==> config.mk <==
export PLATFORM = asap7
export DESIGN_NAME = gray_seq_gen
export DESIGN_NICKNAME = d
export VERILOG_FILES = /design/src/rtl/gray_seq_gen.sv
export SDC_FILE = /design/constraint.sdc
export NUM_CORES = 1
export LEC_CHECK = 0
export ABC_AREA = 1
export BUFFER_PORTS_ARGS = -buffer_cell BUFx2_ASAP7_75t_R
export CAP_MARGIN = 20
export CORE_ASPECT_RATIO = 1.75
export CORE_MARGIN = 2.5
export CORE_UTILIZATION = 45
export CORNER = BC
export CTS_BUF_LIST = BUFx8_ASAP7_75t_R
export DETAILED_ROUTE_END_ITERATION = 10
export PLACE_DENSITY_LB_ADDON = 0.15
export SLEW_MARGIN = 20
export SYNTH_ARGS = -nofsm -noshare
export SYNTH_HDL_FRONTEND = slang
export SYNTH_SLANG_ARGS = --single-unit
==> constraint.sdc <==
# times in ps, capacitances in fF
create_clock -name clk -period 680 [get_ports clk]
set_clock_uncertainty 10 [all_clocks]
set_input_delay 136 -clock clk [delete_from_list [all_inputs] [get_ports clk]]
set_output_delay 136 -clock clk [all_outputs]
set_load 0.5 [all_outputs]
==> src/rtl/gray_seq_gen.sv <==
`default_nettype none
// ============================================================================
//  Module      : gray_seq_gen
//  Description : Valid/ready source of consecutive N-bit Gray codes (up/down)
//                from a binary seed. Optional one-bit-step checker is enabled
//                by defining GRAY_SEQ_CHECK_EN (adds output chk_err).
//  Revision    : 1.0 - initial release
// ============================================================================
module gray_seq_gen #(
    parameter int N     = 8,
    parameter int LEN_W = 8
) (
    input  logic             clk,
    input  logic             rst,
    input  logic             en,
    input  logic             start,
    input  logic             abort,
    input  logic             dir,
    input  logic [N-1:0]     seed,
    input  logic [LEN_W-1:0] len,
    output logic [N-1:0]     out_gray,
    output logic             out_valid,
    input  logic             out_ready,
    output logic             out_wrap,
    output logic             done,
    output logic             busy
`ifdef GRAY_SEQ_CHECK_EN
    ,
    output logic             chk_err
`endif
);

    localparam logic [1:0] c_IDLE = 2'd0;
    localparam logic [1:0] c_RUN  = 2'd1;
    localparam logic [1:0] c_DONE = 2'd2;

    logic [1:0]       r_state;
    logic [N-1:0]     r_b;
    logic [N-1:0]     r_gray;
    logic             r_valid;
    logic             r_wrap;
    logic             r_done;
    logic             r_busy;
    logic [LEN_W-1:0] r_cnt;
    logic [LEN_W-1:0] r_len;
    logic             r_dir;

    logic             w_accept;
    logic [N-1:0]     w_b_step;
    logic             w_step_wrap;
    logic [LEN_W-1:0] w_cnt_inc;
    logic             w_last;

    function automatic logic [N-1:0] f_gray(input logic [N-1:0] b);
        return b ^ (b >> 1);
    endfunction

    assign w_accept    = (r_state == c_RUN) && r_valid && out_ready;
    assign w_b_step    = r_dir ? (r_b + 1'b1) : (r_b - 1'b1);
    assign w_step_wrap = r_dir ? (&r_b) : (~|r_b);
    assign w_cnt_inc   = r_cnt + 1'b1;
    assign w_last      = (r_len != '0) && (w_cnt_inc == r_len);

    always_ff @(posedge clk or posedge rst) begin
        if (rst) begin
            r_state <= c_IDLE;
            r_b     <= '0;
            r_gray  <= '0;
            r_valid <= 1'b0;
            r_wrap  <= 1'b0;
            r_done  <= 1'b0;
            r_busy  <= 1'b0;
            r_cnt   <= '0;
            r_len   <= '0;
            r_dir   <= 1'b0;
        end else begin
            r_done <= 1'b0;
            if (abort) begin
                r_state <= c_IDLE;
                r_valid <= 1'b0;
                r_wrap  <= 1'b0;
                r_busy  <= 1'b0;
            end else begin
                case (r_state)
                    c_IDLE: begin
                        if (start && en) begin
                            r_b     <= seed;
                            r_gray  <= f_gray(seed);
                            r_valid <= 1'b1;
                            r_wrap  <= 1'b0;
                            r_cnt   <= '0;
                            r_len   <= len;
                            r_dir   <= dir;
                            r_busy  <= 1'b1;
                            r_state <= c_RUN;
                        end
                    end
                    c_RUN: begin
                        if (w_accept) begin
                            r_cnt <= w_cnt_inc;
                            if (w_last) begin
                                r_valid <= 1'b0;
                                r_wrap  <= 1'b0;
                                r_done  <= 1'b1;
                                r_state <= c_DONE;
                            end else if (en) begin
                                r_b    <= w_b_step;
                                r_gray <= f_gray(w_b_step);
                                r_wrap <= w_step_wrap;
                            end else begin
                                r_valid <= 1'b0;
                                r_wrap  <= 1'b0;
                            end
                        end else if (!r_valid && en) begin
                            // Beat consumed while frozen: resume with the successor.
                            r_b     <= w_b_step;
                            r_gray  <= f_gray(w_b_step);
                            r_wrap  <= w_step_wrap;
                            r_valid <= 1'b1;
                        end
                    end
                    c_DONE: begin
                        r_state <= c_IDLE;
                        r_busy  <= 1'b0;
                    end
                    default: begin
                        r_state <= c_IDLE;
                        r_valid <= 1'b0;
                        r_busy  <= 1'b0;
                    end
                endcase
            end
        end
    end

    assign out_gray  = r_gray;
    assign out_valid = r_valid;
    assign out_wrap  = r_wrap;
    assign done      = r_done;
    assign busy      = r_busy;

`ifdef GRAY_SEQ_CHECK_EN
    logic [N-1:0] r_prev;
    logic         r_have_prev;
    logic         r_chk_err;
    logic [N-1:0] w_diff;
    logic         w_one_bit;

    assign w_diff    = r_prev ^ r_gray;
    assign w_one_bit = (w_diff != '0) && ((w_diff & (w_diff - 1'b1)) == '0);

    always_ff @(posedge clk or posedge rst) begin
        if (rst) begin
            r_prev      <= '0;
            r_have_prev <= 1'b0;
            r_chk_err   <= 1'b0;
        end else begin
            if (abort || (r_state == c_IDLE)) begin
                r_have_prev <= 1'b0;
            end else if (w_accept) begin
                if (r_have_prev && !w_one_bit) begin
                    r_chk_err <= 1'b1;
                end
                r_prev      <= r_gray;
                r_have_prev <= 1'b1;
            end
        end
    end

    assign chk_err = r_chk_err;
`endif

endmodule
`default_nettype wire

==> results.json, run 1 <==
{
  "run_status": "completed",
  "asyncSetResetFlopFracSynth_pct": 100,
  "ys_ff_latch": 38,
  "final_antenna_violating_net_count": 0,
  "io_buffers": 34,
  "post_detailed_route_drc_marker_count": 0,
  "core.rowCount": 48,
  "synth_most_common_cell": "INVx1_ASAP7_75t_R",
  "ios": 35,
  "vias_in_the_first_global_route": 3078,
  "critPathMaxFanout": 18,
  "initial_core_util_pct": 46.7,
  "final.min_clock_period_ps": 394,
  "cellLeakagePower_uw": 0.0269,
  "cts_max_path_buffers": 2,
  "finalHoldWorstSlack_ps": 35.7,
  "setup-violations-final": 0,
  "worstPathRequired_ps": 693,
  "drtIter0Drc": 76,
  "avgRoutedWirePerCell_um": 1.87,
  "max-slew-margin-rel_pct": 54.7,
  "grt_pass1_wl_um": 1550,
  "tightest_slew_ps": 145,
  "reg2reg_depth": 10,
  "grt_start_max_net_pins": 21,
  "worstHoldPathType": "flop to flop",
  "layout-area-overhead-vs-synth_pct": 16.3,
  "coreArea_um2": 98.0,
  "timing_hold_violations_final": 0,
  "synth.top_cells.by_count": "55 x INVx1_ASAP7_75t_R, 50 x NAND2x1_ASAP7_75t_R, 38 x DFFASRHQNx1_ASAP7_75t_R",
  "cts_made_buffers": 5,
  "worst_r2r_endpoint": "out_gray[3]$_DFFE_PP0P_",
  "worst-setup-path-type": "flop to flop",
  "worst_skew_pair.late_latency_ps": 37,
  "cts-root-buf": "BUFx8_ASAP7_75t_R",
  "worst_path_arrival_time_ps": 408,
  "htree_num_levels": 2,
  "synth_largest_type_area_fraction_pct": 31.5,
  "timing.reg2reg.setup_slack_ps": 286,
  "gpl.final_weighted_congestion": 0.574,
  "multi_input_comb_area_um2": 27.6,
  "synth_top_flop_cell": "DFFASRHQNx1_ASAP7_75t_R",
  "holdPathEnd": "r_cnt[3]$_DFFE_PP0P_",
  "post-synth-top-area-cell": "DFFASRHQNx1_ASAP7_75t_R",
  "p_per_area_nw_per_um2": 7930,
  "cap_viol_max_count": 0,
  "fin_crit_sh_pct": 58.0,
  "floorplan.die.height_um": 18.3,
  "postRouteWirelength_um": 971,
  "chipWidth_um": 12.6,
  "worst_hold_path.num_cells": 1,
  "antennaDiodeCount": 0,
  "dr_total_vias": 3086,
  "cts_repair_resize_count": 0,
  "drt_pass1_iterations": 4,
  "cts_post_setup_buffers_inserted": 0,
  "post_route_cells_drive_above_1_share_pct": 23.4,
  "synth.cell_area_um2": 45.7,
  "syn_avg_cell_area_um2": 0.129,
  "ir_drop_uv": 1660,
  "cts_hold_buffers": 0,
  "synth.top_cells.by_area": "DFFASRHQNx1_ASAP7_75t_R 31%, NAND2x1_ASAP7_75t_R 9.6%, OAI21x1_ASAP7_75t_R 9.4%",
  "routed_via_density": 5.95,
  "critical_path.endpoint_type": "flop",
  "cts_sinks": 38,
  "grt_total_ovfl": 0,
  "yosysUniqueCellTypes": 35,
  "maxClockFrequency_mhz": 2540,
  "netlist_instances": 354,
  "slew_violations": 0,
  "synth-seq-area-share_pct": 31.5,
  "area.sequential_um2": 14.4,
  "dieArea_um2": 231,
  "hpwl_um": 828,
  "num-nets-final": 447,
  "final.fill_count": 567,
  "origin_of_the_critical_flop_to_flop_path": "r_state[1]$_DFFE_PP0P_",
  "start_kind": "flop",
  "grt.total_usage_pct": 5.17,
  "clk_transition_reported_paths_ps": 12,
  "tns_ps": 0,
  "synth_warnings": 1,
  "min_from": "r_cnt[3]$_DFFE_PP0P_",
  "rsz0062_at_grt": "false",
  "cts_tree": "done"
}
-- cells in the final DEF, fill, tap and decap left out, types with 2 or more instances in the layout --
cell type / count
INVx1_ASAP7_75t_R: 55
NAND2x1_ASAP7_75t_R: 50
DFFASRHQNx1_ASAP7_75t_R: 38
TIEHIx1_ASAP7_75t_R: 38
OAI21x1_ASAP7_75t_R: 37
BUFx2_ASAP7_75t_R: 34
NOR2x1_ASAP7_75t_R: 30
AO21x1_ASAP7_75t_R: 26
XOR2x2_ASAP7_75t_R: 16
AND2x2_ASAP7_75t_R: 9
AND3x1_ASAP7_75t_R: 8
NAND2x2_ASAP7_75t_R: 8
AOI21x1_ASAP7_75t_R: 8
XNOR2x2_ASAP7_75t_R: 8
AO32x1_ASAP7_75t_R: 7
NAND3x1_ASAP7_75t_R: 6
BUFx8_ASAP7_75t_R: 6
OA21x2_ASAP7_75t_R: 4
NOR3x1_ASAP7_75t_R: 4
INVx2_ASAP7_75t_R: 3
NOR2x2_ASAP7_75t_R: 3
AO22x1_ASAP7_75t_R: 3
AND4x1_ASAP7_75t_R: 3
NAND3x2_ASAP7_75t_R: 2
XNOR2x1_ASAP7_75t_R: 2
AOI22x1_ASAP7_75t_R: 2
OAI22x1_ASAP7_75t_R: 2
-- stage by stage --
stage	setup WS, ps	cells	power (uW)	utilization, %	area (um^2)
2_1_floorplan	365	391	322	-	47.4
3_3_place_gp	263	509	351	52.6	51.5
3_5_place_dp	260	511	353	52.9	51.9
4_1_cts	262	518	424	54.1	53.0
5_1_grt	268	519	438	54.3	53.2
6_report	286	519	422	54.3	53.2
-- report_power, final --
part           switching, uW  internal, uW
registers               22.5          87.4
logic                    124           117
clock network           30.1          40.6
-- kinds of logic (layout without fill, tap and decap cells) --
| group | Yosys count | in the layout | synth area share (%) |
|---|---|---|---|
| buf+inv | 70 | 102 | 8.13 |
| other cells | 1 | 38 | 0.0956 |
| xor+xnor | 27 | 27 | 9.56 |
| flops | 38 | 38 | 31.5 |
| compound gates | 89 | 89 | 21.3 |
| fa+ha+maj | 1 | 1 | 0.446 |
| simple gates | 128 | 128 | 29.0 |
-- flip-flops by register name, indices dropped and copies added, names as in the netlist --
register   flops
out_wrap       1
out_gray       7
r_len          8
busy           1
r_cnt          8
done           1
r_state        2
r_dir          1
r_b            8
out_valid      1
-- worst max-delay path by stage --
stage                                 startpoint                       to  slack [ps]  cells past startpoint
final                     r_state[1]$_DFFE_PP0P_  out_gray[3]$_DFFE_PP0P_         286                     10
after global routing      r_state[1]$_DFFE_PP0P_  out_gray[2]$_DFFE_PP0P_         268                     10
after CTS                 r_state[1]$_DFFE_PP0P_  out_gray[3]$_DFFE_PP0P_         262                      9
after detailed placement               out_ready  out_gray[3]$_DFFE_PP0P_         260                      8
after global placement                 out_ready  out_gray[4]$_DFFE_PP0P_         263                      8
after floorplan                        out_ready       r_b[0]$_DFFE_PP0P_         365                      9
-- area by class of cell --
cell class	instances	area share (%)
well taps	96	5.26
tie cells	38	3.12
clock inverters	1	0.137
inverters	58	4.85
repair buffers	37	5.76
flip-flops and latches	38	27.1
clock buffers	6	1.97
multi-input cells	245	51.8
-- layer usage --
metal | GRT usage (%) | vias up | wire length (um)
M2 | 8.46 | 1719 | 292
M3 | 12.8 | 112 | 584
M6 | 0 | 0 | 0
M5 | 2.11 | 0 | 48
M7 | 0 | - | 0
M4 | 1.24 | 32 | 45
M1 | - | 1223 | -
-- critical path: stages, from the launching register on --
cell and delay (ps):
DFFASRHQNx1_ASAP7_75t_R 49, INVx1_ASAP7_75t_R 16, NOR2x1_ASAP7_75t_R 47, INVx2_ASAP7_75t_R 48, NOR2x1_ASAP7_75t_R 19, OA21x2_ASAP7_75t_R 18, OR3x1_ASAP7_75t_R 68, AOI21x1_ASAP7_75t_R 44
BUFx10_ASAP7_75t_R 29, NAND2x1_ASAP7_75t_R 13, NAND2x2_ASAP7_75t_R 9
Power figures use the tool's default switching activity.
==> run 2: changes to the inputs <==
Clock period 680 ps to 340 ps, I/O delays scaled along.
==> run 2 against run 1 <==
  * Final cell count up 0.77%
  * First-iteration DRC count down 21%
  * Design area unchanged
  * Critical path depth unchanged
  * Utilization unchanged
==> results.json, run 2 (synthesis results as in run 1) <==
{
  "critical_path.startpoint": "r_cnt[0]$_DFFE_PP0P_",
  "antennaDiodeCount": 0,
  "dieArea_um2": 231,
  "cts_tree": "done",
  "worstHoldPathType": "primary input to flop",
  "grt.total_usage_pct": 5.05,
  "power.total_uw": 834,
  "critical_path.endpoint_type": "flop",
  "final_antenna_violating_net_count": 0,
  "htree_num_levels": 2,
  "m3_wirelength_um": 575,
  "setup-violations-final": 0,
  "cts_sinks": 38,
  "largest_registers": "r_b: 8 flops, r_cnt: 8 flops, r_len: 8 flops",
  "dr_total_vias": 3047,
  "num-nets-final": 450,
  "final.min_clock_period_ps": 292,
  "multi_input_comb_area_um2": 27.6,
  "ios": 35,
  "grt_pass1_wl_um": 1500,
  "cts_post_setup_buffers_inserted": 0,
  "vias_in_the_first_global_route": 3066,
  "tightest_slew_ps": 136,
  "grt_total_ovfl": 0,
  "drtIter0Drc": 60,
  "cellLeakagePower_uw": 0.0269,
  "start_kind": "flop",
  "area.sequential_um2": 14.4,
  "origin_of_the_critical_flop_to_flop_path": "r_cnt[0]$_DFFE_PP0P_",
  "cts_hold_buffers": 0,
  "routed_via_density": 5.83,
  "final_core_util_pct": 54.3,
  "grt_start_max_net_pins": 39,
  "worst_path_arrival_time_ps": 306,
  "floorplan.die.height_um": 18.3,
  "setup_ws_ps": 48.4,
  "avgRoutedWirePerCell_um": 1.80,
  "cts-root-buf": "BUFx8_ASAP7_75t_R",
  "worstPathRequired_ps": 354,
  "worst-setup-path-type": "flop to flop",
  "chipWidth_um": 12.6,
  "cts_max_path_buffers": 2,
  "critPathMaxFanout": 15,
  "cts_repair_resize_count": 0,
  "coreArea_um2": 98.0,
  "layout_common_cells": "55 x INVx1_ASAP7_75t_R, 50 x NAND2x1_ASAP7_75t_R, 38 x DFFASRHQNx1_ASAP7_75t_R, 38 x TIEHIx1_ASAP7_75t_R, 37 x OAI21x1_ASAP7_75t_R",
  "pre_cts_slack_ps": 50.3,
  "clk_transition_reported_paths_ps": 13,
  "run_status": "completed",
  "rsz0062_at_grt": "false",
  "tns_ps": 0,
  "layout_commonest_cell": "INVx1_ASAP7_75t_R",
  "routed_length_on_m4_um": 45,
  "initial_core_util_pct": 46.7,
  "ir_drop_uv": 3690,
  "min_from": "len[2]",
  "slew_violations": 0,
  "p_per_area_nw_per_um2": 15700,
  "drt_pass1_iterations": 2,
  "cap_viol_max_count": 0,
  "max-slew-margin-rel_pct": 57.4,
  "timing_hold_violations_final": 0,
  "gpl.final_weighted_congestion": 0.553,
  "fin_crit_sh_pct": 85.8,
  "core.rowCount": 48,
  "worst_skew_pair.late_latency_ps": 37,
  "postRouteWirelength_um": 943,
  "post_route_cells_drive_above_1_share_pct": 24.1,
  "maxClockFrequency_mhz": 3430,
  "final.fill_count": 567,
  "hpwl_um": 791,
  "io_buffers": 34,
  "post_detailed_route_drc_marker_count": 0,
  "layout-area-overhead-vs-synth_pct": 16.3,
  "wl_m2_um": 283,
  "cts_made_buffers": 5
}
run 2: area by class of cell:
class	count	share of cell area [%]
flip-flops and latches	38	27.1
tie cells	38	3.12
clock inverters	3	0.466
inverters	58	4.85
repair buffers	40	5.76
clock buffers	5	1.64
multi-input cells	245	51.8
well taps	96	5.26
run 2: final timing paths:
kind	end	slack (ps)	cells past startpoint
worst max-delay path	out_gray[3]$_DFFE_PP0P_	48	10
worst min-delay path	r_len[2]$_DFFE_PP0P_	33	2
worst max register to register	out_gray[3]$_DFFE_PP0P_	48	10
worst min register to register	r_cnt[3]$_DFFE_PP0P_	35	1
max in group asynchronous	r_state[0]$_DFFE_PP0P_	247	3
min in group asynchronous	out_gray[6]$_DFFE_PP0P_	46	3
run 2: worst max-delay path, stage by stage (launching register included):
cell and delay, ps:
DFFASRHQNx1_ASAP7_75t_R 67, NOR3x2_ASAP7_75t_R 22, NAND3x2_ASAP7_75t_R 24, XOR2x2_ASAP7_75t_R 33
XNOR2x2_ASAP7_75t_R 29, NAND2x2_ASAP7_75t_R 15, NOR2x2_ASAP7_75t_R 12, AOI21x1_ASAP7_75t_R 9
BUFx3_ASAP7_75t_R 28, NAND2x1_ASAP7_75t_R 16, NAND2x2_ASAP7_75t_R 9
run 2: power by group:
part / switching [uW] / internal, uW
Combinational: 248 / 233
Clock: 66.9 / 72.0
Sequential: 39.9 / 175
run 2: metrics by stage:
| step | hold slack (ps) | instances | cell area (um^2) |
|---|---|---|---|
| global placement | 34.5 | 515 | 52.1 |
| CTS | 32.2 | 523 | 53.2 |
| finish | 32.6 | 523 | 53.2 |
| detailed placement | 34.0 | 515 | 52.1 |
| global route | 31.2 | 523 | 53.2 |
| floorplan | 32.7 | 391 | 47.4 |
run 2: routing by layer:
layer / up-vias / part of all wire [%] / GRT usage, %
M3: 111 / 61 / 12.8
M6: 0 / 0 / 0
M7: - / 0 / 0
M4: 31 / 4.8 / 1.22
M1: 1229 / - / -
M2: 1676 / 30 / 8.04
M5: 0 / 4.0 / 1.84
==> run 3: changes to the inputs <==
Settings changed: CORE_MARGIN 2.5 to unset.
==> run 3 against run 2 <==
  * Utilization down 1.1 points
  * Via count rose by 0.82%
  * Clock power is essentially flat
  * Die area fell by 36%
  * Sequential power is essentially flat
  * Setup slack got worse by 3.3 ps
  * Worst hold slack better by 0.53 ps
  * Final cell count up 0.19%
  * Fmax down 1.1%
  * Sequential share of layout area did not move
  * Register-to-register slack got worse by 3 ps
==> results.json, run 3 (synthesis results as in run 1) <==
{
  "run_status": "completed",
  "chipWidth_um": 9.62,
  "avgRoutedWirePerCell_um": 1.70,
  "vias_in_the_first_global_route": 3135,
  "drtIter0Drc": 14,
  "origin_of_the_critical_flop_to_flop_path": "r_cnt[0]$_DFFE_PP0P_",
  "htree_num_levels": 2,
  "pre_cts_slack_ps": 49.4,
  "cts_tree": "done",
  "worst_skew_pair.late_latency_ps": 37,
  "cellLeakagePower_uw": 0.0268,
  "cts-root-buf": "BUFx8_ASAP7_75t_R",
  "core.rowCount": 49,
  "worstPathRequired_ps": 353,
  "maxClockFrequency_mhz": 3390,
  "layout_common_cells": "55 x INVx1_ASAP7_75t_R, 50 x NAND2x1_ASAP7_75t_R, 38 x DFFASRHQNx1_ASAP7_75t_R, 38 x TIEHIx1_ASAP7_75t_R, 37 x OAI21x1_ASAP7_75t_R",
  "tightest_slew_ps": 136,
  "reg2reg_depth": 10,
  "layout-area-overhead-vs-synth_pct": 16.3,
  "layout_commonest_cell": "INVx1_ASAP7_75t_R",
  "timing_hold_violations_final": 0,
  "finalHoldWorstSlack_ps": 33.1,
  "start_kind": "flop",
  "antennaDiodeCount": 0,
  "io_buffers": 34,
  "setup-violations-final": 0,
  "cts_made_buffers": 5,
  "final.min_clock_period_ps": 295,
  "ir_drop_uv": 4100,
  "slew_violations": 0,
  "cap_viol_max_count": 0,
  "final.fill_count": 578,
  "grt_pass1_wl_um": 1470,
  "setup_ws_ps": 45.1,
  "cts_sinks": 38,
  "cts_post_setup_buffers_inserted": 0,
  "p_per_area_nw_per_um2": 15700,
  "routed_via_density": 5.86,
  "worst_hold_path.num_cells": 2,
  "largest_registers": "r_b: 8 flops, r_cnt: 8 flops, r_len: 8 flops",
  "post_route_cells_drive_above_1_share_pct": 23.9,
  "ios": 35,
  "worst-setup-path-type": "flop to flop",
  "worst_path_arrival_time_ps": 308,
  "grt_start_max_net_pins": 22,
  "fin_crit_sh_pct": 86.7,
  "tns_ps": 0,
  "worstHoldPathType": "primary input to flop",
  "dieArea_um2": 148,
  "dr_total_vias": 3072,
  "post_detailed_route_drc_marker_count": 0,
  "min_from": "len[5]",
  "initial_core_util_pct": 45.7,
  "floorplan.die.height_um": 15.3,
  "grt.total_usage_pct": 8.11,
  "final_core_util_pct": 53.2,
  "cts_max_path_buffers": 2,
  "rsz0062_at_grt": "false",
  "num-nets-final": 450,
  "cts_hold_buffers": 0,
  "clk_transition_reported_paths_ps": 13,
  "power.total_uw": 838,
  "critical_path.startpoint": "r_cnt[0]$_DFFE_PP0P_",
  "cts_repair_resize_count": 0,
  "hpwl_um": 749,
  "postRouteWirelength_um": 893,
  "grt_total_ovfl": 0,
  "critical_path.endpoint_type": "flop",
  "coreArea_um2": 100,
  "final_antenna_violating_net_count": 0,
  "gpl.final_weighted_congestion": 0.567,
  "critPathMaxFanout": 15,
  "drt_pass1_iterations": 3,
  "max-slew-margin-rel_pct": 57.6
}
run 3: worst max-delay path, stage by stage, from the launching register on:
cell and delay (ps):
DFFASRHQNx1_ASAP7_75t_R 68, NOR3x2_ASAP7_75t_R 22, NAND3x2_ASAP7_75t_R 24, XOR2x2_ASAP7_75t_R 33, XNOR2x2_ASAP7_75t_R 28, NAND2x2_ASAP7_75t_R 15, NOR2x2_ASAP7_75t_R 12, AOI21x1_ASAP7_75t_R 9
BUFx3_ASAP7_75t_R 28, NAND2x1_ASAP7_75t_R 16, NAND2x2_ASAP7_75t_R 9
run 3: final timing paths:
| kind | endpoint | slack [ps] |
|---|---|---|
| min in group asynchronous | out_gray[1]$_DFFE_PP0P_ | 47 |
| hold / removal | r_len[5]$_DFFE_PP0P_ | 33 |
| setup reg to reg | out_gray[2]$_DFFE_PP0P_ | 45 |
| max in group asynchronous | done$_DFF_PP0_ | 204 |
| hold reg to reg | r_cnt[3]$_DFFE_PP0P_ | 35 |
| setup / recovery | out_gray[2]$_DFFE_PP0P_ | 45 |
run 3: per-stage QoR:
stage / cells / area, um^2
after floorplan: 391 / 47.4
after detailed placement: 517 / 52.1
after CTS: 524 / 53.2
after global routing: 524 / 53.2
final: 524 / 53.2
after global placement: 517 / 52.1
run 3: cell type report:
cell class	instances	area, um^2	area share (%)
Clock buffer	6	1.05	1.97
Clock inverter	1	0.0729	0.137
Inverter	58	2.58	4.85
Multi-Input combinational cell	245	27.6	51.8
Sequential cell	38	14.4	27.1
Tap cell	98	2.86	5.37
Tie cell	38	1.66	3.12
Timing Repair Buffer	40	3.00	5.65
run 3: routing by layer:
metal  track usage (%)  wire, um  up-vias
M7                   0         0        -
M4                1.49        34       31
M5                2.44        31        0
M6                   0         0        0
M1                   -         -     1228
M2                13.5       263     1696
M3                21.0       564      117
run 3: power by group:
part | internal, uW | switching (uW)
clock | 81.3 | 60.1
sequential | 175 | 40.3
combinational | 233 | 249
total | 489 | 349
